$ cat src/rtl/definitions.sv
// Shared types for the BeeF core slice: program counter width and loader FSM types.
package definitions;

   localparam int PC_W = 10;

   typedef logic [PC_W-1:0] PROGRAM_COUNTER;
   typedef logic [15:0]     LOAD_LEN;

   typedef enum logic [2:0] {
      IDLE,
      LEN_LO,
      LEN_HI,
      LOAD,
      RUN,
      DONE,
      ERROR
   } LOADER_STATE;

endpackage

$ cat src/rtl/program_loader.sv
// Host-side instruction memory writer: takes a length-prefixed byte stream,
// fills imem from address 0, then releases the core and times its run.
module program_loader
   import definitions::*;
#(
   parameter int ADDR_W  = $bits(PROGRAM_COUNTER),
   parameter int INSTR_W = 8
) (
   input  logic               clk,
   input  logic               reset,
   input  logic               start,
   input  logic [7:0]         in_data,
   input  logic               in_valid,
   output logic               in_ready,
   output logic               imem_we,
   output logic [ADDR_W-1:0]  imem_addr,
   output logic [INSTR_W-1:0] imem_wdata,
   output logic               core_run,
   input  logic               core_done,
   output logic               busy,
   output logic               finished,
   output logic               error,
   output logic [31:0]        run_cycles
);

   // One past the last address; a full-memory load is legal.
   localparam logic [16:0] MAX_LEN = 17'(1) << ADDR_W;

   LOADER_STATE       state, state_nxt;
   logic [7:0]        len_lo;
   LOAD_LEN           remaining;
   logic [ADDR_W-1:0] addr;
   logic              accept;
   logic [16:0]       len_full;
   logic              len_bad;

   assign accept   = in_valid && in_ready;
   assign len_full = {1'b0, in_data, len_lo};
   assign len_bad  = (len_full == 17'd0) || (len_full > MAX_LEN);

   always_ff @(posedge clk or negedge reset) begin
      if (!reset) state <= IDLE;
      else        state <= state_nxt;
   end

   always_comb begin
      state_nxt = state;
      case (state)
         IDLE:   if (start)  state_nxt = LEN_LO;
         LEN_LO: if (accept) state_nxt = LEN_HI;
         LEN_HI: if (accept) state_nxt = len_bad ? ERROR : LOAD;
         LOAD:   if (accept && remaining == 16'd1) state_nxt = RUN;
         RUN:    if (core_done) state_nxt = DONE;
         DONE:   if (start)  state_nxt = LEN_LO;
         ERROR:  if (start)  state_nxt = LEN_LO;
         default:            state_nxt = IDLE;
      endcase
   end

   // Handshake depends on state alone, never on in_valid.
   always_comb begin
      in_ready = 1'b0;
      busy     = 1'b0;
      finished = 1'b0;
      error    = 1'b0;
      case (state)
         LEN_LO, LEN_HI, LOAD: begin in_ready = 1'b1; busy = 1'b1; end
         RUN:                  busy     = 1'b1;
         DONE:                 finished = 1'b1;
         ERROR:                error    = 1'b1;
         default: ;
      endcase
   end

   always_ff @(posedge clk or negedge reset) begin
      if (!reset) begin
         len_lo     <= '0;
         remaining  <= '0;
         addr       <= '0;
         imem_we    <= 1'b0;
         imem_addr  <= '0;
         imem_wdata <= '0;
         core_run   <= 1'b0;
         run_cycles <= '0;
      end else begin
         imem_we <= 1'b0;
         if (state == LEN_LO && accept) len_lo <= in_data;
         if (state == LEN_HI && accept) begin
            addr      <= '0;
            remaining <= {in_data, len_lo};
         end
         if (state == LOAD && accept) begin
            imem_we    <= 1'b1;
            imem_addr  <= addr;
            imem_wdata <= INSTR_W'(in_data);
            addr       <= addr + ADDR_W'(1);
            remaining  <= remaining - 16'd1;
         end
         // Release lags RUN entry by one edge so the final write lands first.
         core_run <= (state == RUN) && !core_done;
         if (core_run && run_cycles != 32'hFFFF_FFFF)
            run_cycles <= run_cycles + 32'd1;
         if (state == DONE && start)
            run_cycles <= '0;
      end
   end

endmodule

$ cat config.mk
export PLATFORM = ihp-sg13g2
export DESIGN_NAME = program_loader
export DESIGN_NICKNAME = d
export VERILOG_FILES = /design/src/rtl/definitions.sv /design/src/rtl/program_loader.sv
export SDC_FILE = /design/constraint.sdc
export NUM_CORES = 1
export LEC_CHECK = 0
export ABC_CLOCK_PERIOD_IN_PS = 1700
export BUFFER_PORTS_ARGS = -buffer_cell sg13g2_buf_4
export CAP_MARGIN = 30
export CORE_ASPECT_RATIO = 0.75
export CORE_MARGIN = 24
export CORE_UTILIZATION = 58
export CTS_CLUSTER_SIZE = 4
export DETAILED_ROUTE_END_ITERATION = 7
export GPL_TIMING_DRIVEN = 1
export MAX_ROUTING_LAYER = Metal4
export PLACE_DENSITY_LB_ADDON = 0.1
export SYNTH_ARGS = -nofsm -noshare
export SYNTH_HDL_FRONTEND = slang
export SYNTH_SLANG_ARGS = --single-unit
$ cat constraint.sdc
create_clock -name clk -period 1.7 [get_ports clk]
set_input_delay 0 -clock clk [delete_from_list [all_inputs] [get_ports clk]]
set_output_delay 0 -clock clk [all_outputs]
set_load 0.01 [all_outputs]
---- Word-level counts from Yosys, hierarchy flattened ----
Cells that the tools add are included.
operators by class
  reductions and logical operators ........ 18
  equality and inequality tests ........... 13
  mux-type cells .......................... 18
  add/sub/neg operators ................... 3
  order comparisons ....................... 1
operators with widths
  kind                                                                     number
  32-bit two-way mux                                                       2
  32-bit by 1-bit adder with 32-bit output, second input constant          1
  16-bit two-way mux                                                       2
  32-bit inequality test, second input constant                            1
  10-bit two-way mux                                                       2
  3-bit two-way mux                                                        6
  17-bit logical NOT                                                       1
  16-bit by 1-bit equality test with 1-bit output, second input constant   1
  16-bit by 11-bit > comparator with 1-bit output, second input constant   1
  16-bit by 1-bit subtractor with 16-bit output, second input constant     1
  3-bit one-hot mux with 5 select lines                                    1
  10-bit by 1-bit adder with 10-bit output, second input constant          1
  3-bit equality test, second input constant                               3
  1-bit logical AND                                                        8
  2-bit inequality test, second input constant                             4
  3-bit by 2-bit equality test with 1-bit output, second input constant    2
  3-bit OR reduction                                                       2
  1-bit two-way mux                                                        5
  5-bit AND reduction                                                      1
  2-bit nonzero test                                                       2
  4-bit OR reduction                                                       1
  3-bit by 1-bit equality test with 1-bit output, second input constant    1
  3-bit logical NOT                                                        1
  2-bit by 1-bit inequality test with 1-bit output, second input constant  1
  other kinds (2)                                                          2
storage, ports and cells
  input port bits ......................... 13
  word-level logic and storage cells ...... 62
  output and inout bits ................... 56
  flip-flop bits (word level) ............. 89

---- Logic depth before layout (Yosys ltp) ----
Gate-level depths: netlist of the first run.
  depth after elaboration ................. 7
  depth in mapped cells ................... 9
  gate-level depth less buffers ........... 6

---- Least setup slack after synthesis of the first run ----
OpenSTA, ideal clock, no wires.
  kind .................................... reg2reg
  start point ............................. register run_cycles[3]
  end point ............................... register run_cycles[29]
  setup time .............................. 0.120 ns
  arrival ................................. 1.126 ns
  cell stages (with the launch flop) ...... 8
  data required time ...................... 1.580 ns
  setup slack ............................. 0.454 ns
  path buffers ............................ 1
  cell sequence ........................... dfrbpq_1 > nand4_1 > nor3_2 > and4_1 > buf_8 > nand4_1 > xor2_1 > nor2_2
on the way
  word-level cells in the longest chain between the ends .. 3
ends and longest elaborated chain
  item                                                                                       RTL line                                      source
  start: declaration                                                                         program_loader.sv:23                          output logic [31:0] run_cycles
  start signal: assignment                                                                   program_loader.sv:102                         run_cycles <= run_cycles + 32'd1;
  32-bit by 1-bit adder with 32-bit output / 32-bit inequality test (equally long branches)  program_loader.sv:102, program_loader.sv:101
  32-bit two-way mux / 1-bit logical AND (equally long branches)                             program_loader.sv:101                         if (core_run && run_cycles != 32'hFFFF_FFFF)
  32-bit two-way mux / 2-bit nonzero test (equally long branches)                            -
Several ways; a longest one is shown, not always the timed one. The select of a mux whose other input is x is not followed.
A chain may end at the register's enable or synchronous reset.

---- Final worst setup path of the first run ----
  start point ............................. register run_cycles[7]
  end point ............................... register run_cycles[29]
Same word-level chain as after synthesis.

==> reports/qor.csv, run 1 <==
stage;metric;value;unit
outcome;outcome;finished, violations left;
outcome;violations;max-fanout violations;
place;numPortBuffers;68;
cells_and_area;final_util;72.8;%
clock_tree;root_buffer;buf_8;
cells_and_area;stdcell_area;10300;um^2
timing;relSlewSlack;87.4;%
synthesis;ys.flop_type;dfrbpq_1;
place;place_worst_setup_slack;302;ps
power;cellPowerDensity;852;nW/um^2
clock_tree;clk_pin_slew;30;ps
detailed_routing;firstDrtPassIters;4;
global_route;antenna_found_initial;0;
floorplanning;die_area;28600;um^2
power;p_leak;321;nW
global_route;grt_max_degree;17;
floorplanning;start_util;59.6;%
clock_tree;post-cts-setup-buffers;0;
timing;grt_setup_unrepaired;false;
floorplanning;rows;27;
timing;setup_viol;0;
detailed_routing;wl_per_cell;26.7;um
place;placed_cell_area;9360;um^2
detailed_routing;drt_iter0_drc;223;
run;max_cap_violations;0;
clock_tree;clock-sinks;89;
synthesis;ys_ff_latch;89;
clock_tree;cts.path.max_buffers;2;
synthesis;syn_area;8460;um^2
cells_and_area;final_cells;586;
detailed_routing;vias_per_cell;6.44;
synthesis;synth_fp_nets;491;
timing;fmax;0.664;GHz
timing;worst-slew-pin-transition;316;ps
synthesis;ys_seq_area_share;51.5;%
setup_path;cp_cell_sequence;nand3_1 > nor2_1 > and4_1 > nand4_1 > xor2_1 > nor2_2;
detailed_routing;antenna_left;0;
floorplanning;nWellTaps;0;
clock_tree;clock_latency;300;ps
clock_tree;hold_buffers;12;
clock_tree;cts_tree;done;
power;power;8.82;mW
setup_path;r2r_start;run_cycles[7];
setup_path;worstSetupEndpointType;flip-flop;
cells_and_area;area_growth;22.3;%
cells_and_area;drive_gt1_share;17.7;%
timing;timing.setup.tns;0;ps
synthesis;syn_area_per_cell;17.7;um^2
setup_path;crit_fanout;7;
timing;drv_fanout;1;
global_route;grt_overflow;0;
setup_path;critPathKind;reg -> reg;
timing;skew;11.2;ps
clock_tree;numCtsBuffers;17;
synthesis;yosys_warnings;1;
detailed_routing;drc;0;
clock_tree;htreeDepth;4;
timing;layout_setup_ws;195;ps
min_path;hold_path.class;in -> reg;
detailed_routing;routed_wl;15.6;mm
cells_and_area;num_antenna_cells;0;
setup_path;cp_slowest_cell;and4_1;
global_route;grt_pass1_vias;3964;
power;ir_drop;7.65;mV
floorplanning;core;14200;um^2
min_path;min_from;core_done;
floorplanning;die-width;187;um
setup_path;worstPathArrival;1680;ps
setup_path;crit_start;run_cycles[7];
cells_and_area;nets;594;
setup_path;critPathMaxStageDelay;320;ps
place;dp.cells;550;
timing;hold_ws;215;ps
detailed_routing;num_vias;3772;
floorplanning;io_pins;69;
timing;hold_violations;0;
clock_tree;cts_resized;0;
place;dp_hpwl;11.8;mm
global_route;grt_pass1_wl;25.5;mm
timing;period_share;88.6;%
place;place_congestion;0.601;
global_route;track_usage;10.4;%
timing;slew_viol_final;0;
setup_path;critPathLaunchType;flip-flop;
timing;period_needed;1510;ps
synthesis;synth_cell_types;35;
floorplanning;fp.dieH;153;um
setup_path;required;1870;ps
synthesis;synth_cells;478;
==> cells in the mapped netlist (3+ instances only) <==
cell / instances / share of area [%]
a21o_1: 5 / 0.75
a21oi_1: 17 / 1.8
a221oi_1: 4 / 0.69
a22oi_1: 22 / 2.8
and2_1: 13 / 1.4
and3_1: 6 / 0.90
and4_1: 4 / 0.69
buf_1: 9 / 0.77
buf_2: 18 / 1.9
buf_4: 8 / 1.4
dfrbpq_1: 89 / 52
inv_1: 19 / 1.2
mux2_1: 30 / 6.4
nand2_1: 28 / 2.4
nand2b_1: 7 / 0.75
nand3_1: 23 / 2.5
nand4_1: 12 / 1.5
nor2_1: 48 / 4.1
nor2_2: 3 / 0.39
nor2b_1: 4 / 0.43
nor3_1: 21 / 2.3
nor3_2: 3 / 0.58
nor4_1: 7 / 0.90
nor4_2: 5 / 1.3
o21ai_1: 27 / 2.9
or2_1: 4 / 0.43
or3_1: 3 / 0.45
or4_1: 5 / 0.86
xnor2_1: 9 / 1.5
xor2_1: 18 / 3.1
==> path summary, 6_finish.rpt <==
check	endpoint	slack, ps	depth (start not counted)
setup / recovery	run_cycles[29]	190	6
hold / removal	core_run	220	3
setup reg to reg	run_cycles[29]	190	6
hold reg to reg	imem_addr[0]	320	1
max in group asynchronous	imem_addr[1]	890	4
min in group asynchronous	state[2]	280	2
==> critical path: cells and delay by family, from the launching register on <==
family,cells,cell delay (ps)
and+or+nand+nor,5,1010
DFF,1,230
xor gates and xnor gates,1,140
==> logic make-up (layout without fill, tap and decap cells) <==
group | after synthesis | count (layout) | synth area share [%]
flops | 89 | 89 | 51.5
mux | 30 | 30 | 6.43
xor+xnor | 27 | 27 | 4.63
buf+inv | 57 | 165 | 5.94
simple gates | 199 | 199 | 22.3
compound gates | 76 | 76 | 9.15
==> where the power goes <==
group / internal [mW] / switching (mW)
clock: 1.42 / 0.637
combinational: 1.19 / 0.955
sequential: 3.99 / 0.627
total: 6.60 / 2.22
==> layout by cell type, fill, tap and decap left out, drive strengths merged <==
cell,n
nand4,12
buf,126
and3,6
dlygate4sd3,12
and4,4
nor3,24
or4,6
nor4,12
or3,3
mux2,30
nor2,51
a21o,5
nand2,28
nand3,23
a21oi,18
dfrbpq,89
a221oi,4
o21ai,27
xor2,18
and2,13
nand2b,7
nor2b,4
inv,27
nand3b,2
or2,4
a22oi,22
xnor2,9
==> final cells by class <==
| class | instances | area (um^2) |
|---|---|---|
| repair buffers | 121 | 1490 |
| clock buffers | 17 | 749 |
| inverters | 20 | 111 |
| clock inverters | 7 | 38.1 |
| multi-input cells | 332 | 3600 |
| flip-flops and latches | 89 | 4360 |
| fillers | 619 | 3860 |
==> metal layers <==
metal	wire, um	global-route usage, %
Metal2	7620	17.3
Metal3	7740	13.2
Metal4	288	0
Metal5	0	-
==> sequential cells by signal, summed over array words and instances, names as in the netlist <==
name,flops
remaining,16
imem_addr,10
imem_wdata,8
addr,10
imem_we,1
state,3
run_cycles,32
core_run,1
len_lo,8
(Power assumes the default switching activity.)
==> run 2, diff against run 1 <==
--- a/config.mk
+++ b/config.mk
@@ -16,6 +16,8 @@
 export GPL_TIMING_DRIVEN = 1
 export MAX_ROUTING_LAYER = Metal4
 export PLACE_DENSITY_LB_ADDON = 0.1
+export REMOVE_ABC_BUFFERS = 1
+export SLEW_MARGIN = 20
 export SYNTH_ARGS = -nofsm -noshare
 export SYNTH_HDL_FRONTEND = slang
 export SYNTH_SLANG_ARGS = --single-unit
==> run 2 against run 1 <==
Clock skew up 2.4 ps. Largest power group unchanged. The flow still finishes with violations (max-fanout violations). Power up 0.12%. Register-to-register slack better by 50 ps. Cell count up 0.85%. Die area unchanged.
==> reports/qor.csv, run 2 (synthesis results as in run 1) <==
stage;metric;value;unit;change
timing;layout_setup_ws;245;ps;+50.3 ps
min_path;hold_path.class;in -> reg;;
cells_and_area;drive_gt1_share;17.1;%;-0.66 points
power;p_sw_share;25.2;%;+0.041 points
setup_path;critPathKind;reg -> reg;;
clock_tree;root_buffer;buf_8;;
floorplanning;die-width;187;um;unchanged
cells_and_area;layout_commonest_cell;dfrbpq_1;;
timing;fmax;0.687;GHz;+3.5%
timing;drv_fanout;1;;unchanged
place;place_congestion;0.593;;-1.3%
cells_and_area;largest_reg_flops;32;;unchanged
clock_tree;cts.path.max_buffers;2;;unchanged
detailed_routing;num_vias;3746;;-0.69%
setup_path;worstPathArrival;1630;ps;-50 ps
timing;timing.setup.tns;0;ps;unchanged
place;dp.cells;555;;+0.91%
timing;worst-slew-pin-transition;312;ps;-3.95 ps
detailed_routing;firstDrtPassIters;4;;unchanged
detailed_routing;drc;0;;unchanged
floorplanning;rows;27;;unchanged
setup_path;worstSetupEndpointType;flip-flop;;
clock_tree;clock_latency;300;ps;about the same
global_route;grt_pass1_vias;3869;;-2.4%
cells_and_area;nets;599;;+0.84%
floorplanning;die_area;28600;um^2;unchanged
setup_path;crit_fanout;7;;unchanged
power;cellPowerDensity;850;nW/um^2;-0.18%
cells_and_area;multi_input_area;3600;um^2;unchanged
floorplanning;io_pins;69;;unchanged
floorplanning;nWellTaps;0;;unchanged
clock_tree;clock-sinks;89;;unchanged
power;internal_power;6.60;mW;about the same
setup_path;r2r_slack;240;ps;+50 ps
detailed_routing;antenna_left;0;;unchanged
detailed_routing;vias_per_cell;6.34;;-1.5%
power;p_switching;2.23;mW;+0.28%
power;p_leak;322;nW;+0.35%
clock_tree;clk_pin_slew;30;ps;about the same
power;power;8.83;mW;+0.12%
cells_and_area;stdcell_area;10400;um^2;+0.30%
clock_tree;cts_tree;done;;
cells_and_area;layout_common_cells;dfrbpq_1, buf_4, nor2_1, buf_1, mux2_1;;
cells_and_area;final_cells;591;;+0.85%
outcome;violations;max-fanout violations;;
cells_and_area;area_growth;22.6;%;
detailed_routing;routed_wl;15.9;mm;+1.6%
place;numPortBuffers;68;;unchanged
detailed_routing;drt_iter0_drc;188;;-16%
place;place_worst_setup_slack;282;ps;-20.2 ps
floorplanning;start_util;59.6;%;unchanged
clock_tree;htreeDepth;4;;unchanged
timing;period_needed;1460;ps;-50.3 ps
cells_and_area;num_antenna_cells;0;;unchanged
timing;hold_violations;0;;unchanged
timing;setup_viol;0;;unchanged
cells_and_area;top_register;run_cycles;;
global_route;grt_overflow;0;;unchanged
global_route;track_usage;10.5;%;+0.019 points
global_route;antenna_found_initial;0;;unchanged
place;placed_cell_area;9390;um^2;+0.33%
detailed_routing;wl_per_cell;26.9;um;+0.76%
outcome;outcome;finished, violations left;;
timing;skew;13.6;ps;+2.41 ps
setup_path;required;1870;ps;about the same
power;clkPwrFrac;23.4;%;about the same
cells_and_area;regArea;4360;um^2;unchanged
cells_and_area;largestRegisters;run_cycles (32), remaining (16);;
cells_and_area;num-fill-cells;612;;-1.1%
global_route;grt_max_degree;17;;unchanged
timing;relSlewSlack;87.5;%;+0.16 points
clock_tree;numCtsBuffers;17;;unchanged
floorplanning;fp.dieH;153;um;unchanged
timing;grt_setup_unrepaired;false;;
timing;slew_viol_final;0;;unchanged
power;pwr-share-comb;24.5;%;+0.2 points
power;ir_drop;8.56;mV;+12%
timing;period_share;85.6;%;-3.0 points
setup_path;critPathLaunchType;flip-flop;;
floorplanning;core;14200;um^2;unchanged
place;dp_hpwl;12.0;mm;+2.2%
run;max_cap_violations;0;;unchanged
global_route;grt_pass1_wl;25.5;mm;+0.14%
power;seq_power_share;52.1;%;-0.2 points
## run 2: cell types whose count changed in the layout (fill, tap and decap cells not counted)
cell	delta
buf_2	-3
buf_1	+8
## run 2: repair_timing
| item | in CTS | in global routing |
|---|---|---|
| setup buffers | 0 | 0 |
| hold buffers | 12 | 0 |
| gates resized for setup | 0 | 0 |
| setup endpoints to repair | 0 | 0 |
| endpoints found under the hold margin | 30 | 0 |
## run 2: layout make-up
class                   count  area share, %
flip-flops and latches     89           42.0
clock inverters             7          0.367
clock buffers              17           7.22
multi-input cells         332           34.7
repair buffers            126           14.7
inverters                  20           1.07
## run 2: worst paths after layout
kind | startpoint | cells past startpoint | to
worst min register to register | run_cycles[31] | 2 | run_cycles[31]
min in group asynchronous | reset | 2 | state[2]
worst max-delay path | run_cycles[6] | 6 | run_cycles[29]
worst max register to register | run_cycles[6] | 6 | run_cycles[29]
worst min-delay path | core_done | 3 | core_run
max in group asynchronous | reset | 4 | remaining[14]
## run 2: worst max-delay path: stages, from the launching register on
cell and delay, ps:
dfrbpq_1 230, nand3_1 240, nor2_1 190, and4_1 310, nand4_1 170, xor2_1 130
nor2_2 50
## run 2: power groups by stage
stage	combinational, mW	sequential [mW]	clock [mW]
2_1_floorplan	1.04	4.58	0
3_3_place_gp	2.11	4.59	0
3_5_place_dp	2.15	4.62	0
4_1_cts	2.20	4.60	2.08
5_1_grt	2.40	4.70	2.15
6_report	2.16	4.60	2.06
## run 2: routing by layer
| metal | GRT usage [%] | wire length [um] | up-vias |
|---|---|---|---|
| Metal1 | - | - | 1969 |
| Metal2 | 18.2 | 8210 | 1718 |
| Metal3 | 12.4 | 7390 | 59 |
| Metal4 | 0.139 | 301 | 0 |
| Metal5 | - | 0 | - |
## run 2: per-stage QoR
| stage | utilization (%) | hold slack [ps] |
|---|---|---|
| 4_1_cts | 73.1 | 218 |
| 2_1_floorplan | - | 56.3 |
| 3_3_place_gp | 66.1 | 142 |
| 6_report | 73.1 | 213 |
| 5_1_grt | 73.1 | 192 |
| 3_5_place_dp | 66.1 | 139 |
==> run 3, diff against run 2 <==
--- a/config.mk
+++ b/config.mk
@@ -8,11 +8,14 @@
 export ABC_CLOCK_PERIOD_IN_PS = 1700
 export BUFFER_PORTS_ARGS = -buffer_cell sg13g2_buf_4
 export CAP_MARGIN = 30
+export CELL_PAD_IN_SITES_DETAIL_PLACEMENT = 0
+export CELL_PAD_IN_SITES_GLOBAL_PLACEMENT = 1
 export CORE_ASPECT_RATIO = 0.75
 export CORE_MARGIN = 24
-export CORE_UTILIZATION = 58
+export CORE_UTILIZATION = 47
 export CTS_CLUSTER_SIZE = 4
 export DETAILED_ROUTE_END_ITERATION = 7
+export GPL_ROUTABILITY_DRIVEN = 0
 export GPL_TIMING_DRIVEN = 1
 export MAX_ROUTING_LAYER = Metal4
 export PLACE_DENSITY_LB_ADDON = 0.1
==> run 3 against run 2 <==
The run still ends with max-fanout violations unresolved. Clock power barely moved. Worst hold slack got worse by 170 ps. Power rose by 0.19%. Sequential power barely moved. Die area rose by 16%. Utilization fell by 14 points. Cell count fell by 0.17%. Combinational power barely moved. Maximum frequency fell by 4.2%. Critical endpoint is now run_cycles[26]. Highest routed layer unchanged.
==> reports/qor.csv, run 3 (synthesis results as in run 1) <==
stage;metric;value;unit;change
outcome;outcome;finished, violations left;;
outcome;violations;max-fanout violations;;
run;max_cap_violations;0;;unchanged
global_route;antenna_found_initial;0;;unchanged
min_path;hold_path.class;in -> async;;
power;ir_drop;26.4;mV;+210%
detailed_routing;drt_iter0_drc;135;;-28%
cells_and_area;largestRegisters;run_cycles (32), remaining (16);;
detailed_routing;routed_wl;16.4;mm;+2.8%
floorplanning;io_pins;69;;unchanged
setup_path;rr_endpoint;run_cycles[26];;
setup_path;worstSetupEndpointType;flip-flop;;
cells_and_area;num_antenna_cells;0;;unchanged
clock_tree;clock-sinks;89;;unchanged
setup_path;required;1880;ps;about the same
timing;setup_viol;0;;unchanged
clock_tree;htreeDepth;4;;unchanged
cells_and_area;regArea;4360;um^2;unchanged
cells_and_area;area_growth;22.5;%;about the same
timing;fmax;0.658;GHz;-4.2%
floorplanning;core;17500;um^2;+23%
cells_and_area;multi_input_area;3600;um^2;unchanged
clock_tree;cts.path.max_buffers;2;;unchanged
setup_path;cp_cell_sequence;nand4_1 > nor4_2 > nand4_1 > nor3_1 > xnor2_1 > nor2_1;;
detailed_routing;firstDrtPassIters;4;;unchanged
global_route;grt_overflow;0;;unchanged
setup_path;critPathMaxStageDelay;340;ps;+30 ps
cells_and_area;final_util;59.2;%;-14 points
clock_tree;post-cts-setup-buffers;0;;unchanged
timing;worst-slew-pin-transition;345;ps;+32.9 ps
place;numPortBuffers;68;;unchanged
cells_and_area;num-fill-cells;916;;+50%
cells_and_area;drive_gt1_share;17.8;%;+0.71 points
power;cellPowerDensity;853;nW/um^2;+0.28%
clock_tree;root_buffer;buf_8;;
timing;grt_setup_unrepaired;false;;
cells_and_area;nets;598;;-0.17%
cells_and_area;layout_commonest_cell;dfrbpq_1;;
setup_path;crit_top_cell;nand4_1;;
floorplanning;die-width;203;um;+8.2%
floorplanning;start_util;48.3;%;-11 points
detailed_routing;antenna_left;0;;unchanged
timing;slew_viol_final;0;;unchanged
clock_tree;cts_tree;done;;
global_route;grt_pass1_wl;26.3;mm;+2.9%
global_route;track_usage;9.54;%;-0.92 points
place;place_worst_setup_slack;177;ps;-105 ps
timing;period_needed;1520;ps;+64.3 ps
timing;skew;2.53;ps;-11.1 ps
clock_tree;clk_pin_slew;30;ps;about the same
cells_and_area;layout_common_cells;dfrbpq_1, buf_4, nor2_1, buf_1, mux2_1;;
global_route;grt_max_degree;17;;unchanged
floorplanning;fp.dieH;164;um;+7.6%
setup_path;cp_slowest_cell;nand4_1;;
floorplanning;nWellTaps;0;;unchanged
floorplanning;rows;30;;+11%
cells_and_area;largest_reg_flops;32;;unchanged
setup_path;critPathKind;reg -> reg;;
clock_tree;numCtsBuffers;17;;unchanged
setup_path;critPathLaunchType;flip-flop;;
timing;layout_setup_ws;181;ps;-64.3 ps
setup_path;crit_fanout;6;;-1
setup_path;worstPathArrival;1700;ps;+70 ps
clock_tree;clock_latency;290;ps;about the same
timing;drv_fanout;1;;unchanged
setup_path;r2r_slack;180;ps;-60 ps
detailed_routing;vias_per_cell;6.24;;-1.5%
setup_path;r2r_start;run_cycles[3];;
power;p_leak;521;nW;+62%
place;dp_hpwl;12.5;mm;+3.7%
detailed_routing;drc;0;;unchanged
setup_path;r2r_cells;6;;unchanged
cells_and_area;top_register;run_cycles;;
detailed_routing;num_vias;3684;;-1.7%
clock_tree;cts_resized;0;;unchanged
detailed_routing;wl_per_cell;27.7;um;+3.0%
global_route;grt_pass1_vias;3949;;+2.1%
timing;hold_violations;0;;unchanged
timing;relSlewSlack;86.2;%;-1.3 points
timing;period_share;89.4;%;+3.8 points
floorplanning;die_area;33300;um^2;+16%
-- run 3: repair_timing --
item	in CTS	in global routing
hold buffers	11	0
setup endpoints to repair	0	2
hold endpoints to repair	28	0
-- run 3: how the worst max path moves through the flow --
stage / start / to / slack, ps
final: run_cycles[3] / run_cycles[26] / 180
after global routing: run_cycles[1] / run_cycles[25] / 20
after CTS: run_cycles[3] / run_cycles[26] / 150
after detailed placement: run_cycles[18] / run_cycles[2] / 180
after global placement: run_cycles[3] / run_cycles[23] / 220
after floorplan: state[1] / imem_addr[0] / -730
-- run 3: final cells by class --
type | count | share of cell area [%]
multi-input combinational | 332 | 34.7
inverter | 20 | 1.07
timing repair buffer | 125 | 14.6
clock buffer | 17 | 7.23
clock inverter | 7 | 0.367
sequential | 89 | 42.0
-- run 3: worst max-delay path: cells and delay by family (launching register included) --
| family | cells | cell delay, ps |
|---|---|---|
| AND/OR/NAND/NOR | 5 | 1030 |
| flip-flops | 1 | 230 |
| XOR/XNOR | 1 | 130 |
-- run 3: through the flow --
| stage | hold WS [ps] | instance area (um^2) | setup TNS [ps] | cells | total power, mW |
|---|---|---|---|---|---|
| floorplan | 56.3 | 8070 | -15830 | 441 | 5.62 |
| global placement | 145 | 9400 | 0 | 555 | 6.76 |
| detailed placement | 142 | 9400 | 0 | 555 | 6.80 |
| CTS | 44.0 | 10400 | 0 | 590 | 8.92 |
| global route | 51.0 | 10400 | 0 | 590 | 9.31 |
| finish | 48.0 | 10400 | 0 | 590 | 8.84 |
-- run 3: layer usage --
metal	part of all wire [%]	vias up	wire (um)	track usage, %
Metal5	0	-	0	-
Metal1	-	1956	-	-
Metal2	50	1699	8150	15.8
Metal4	1.1	0	175	0
Metal3	49	29	8030	12.0
-- run 3: where the power goes --
part	switching [mW]	internal, mW
Combinational	0.978	1.20
Clock	0.653	1.42
Sequential	0.610	3.99
Total	2.24	6.60
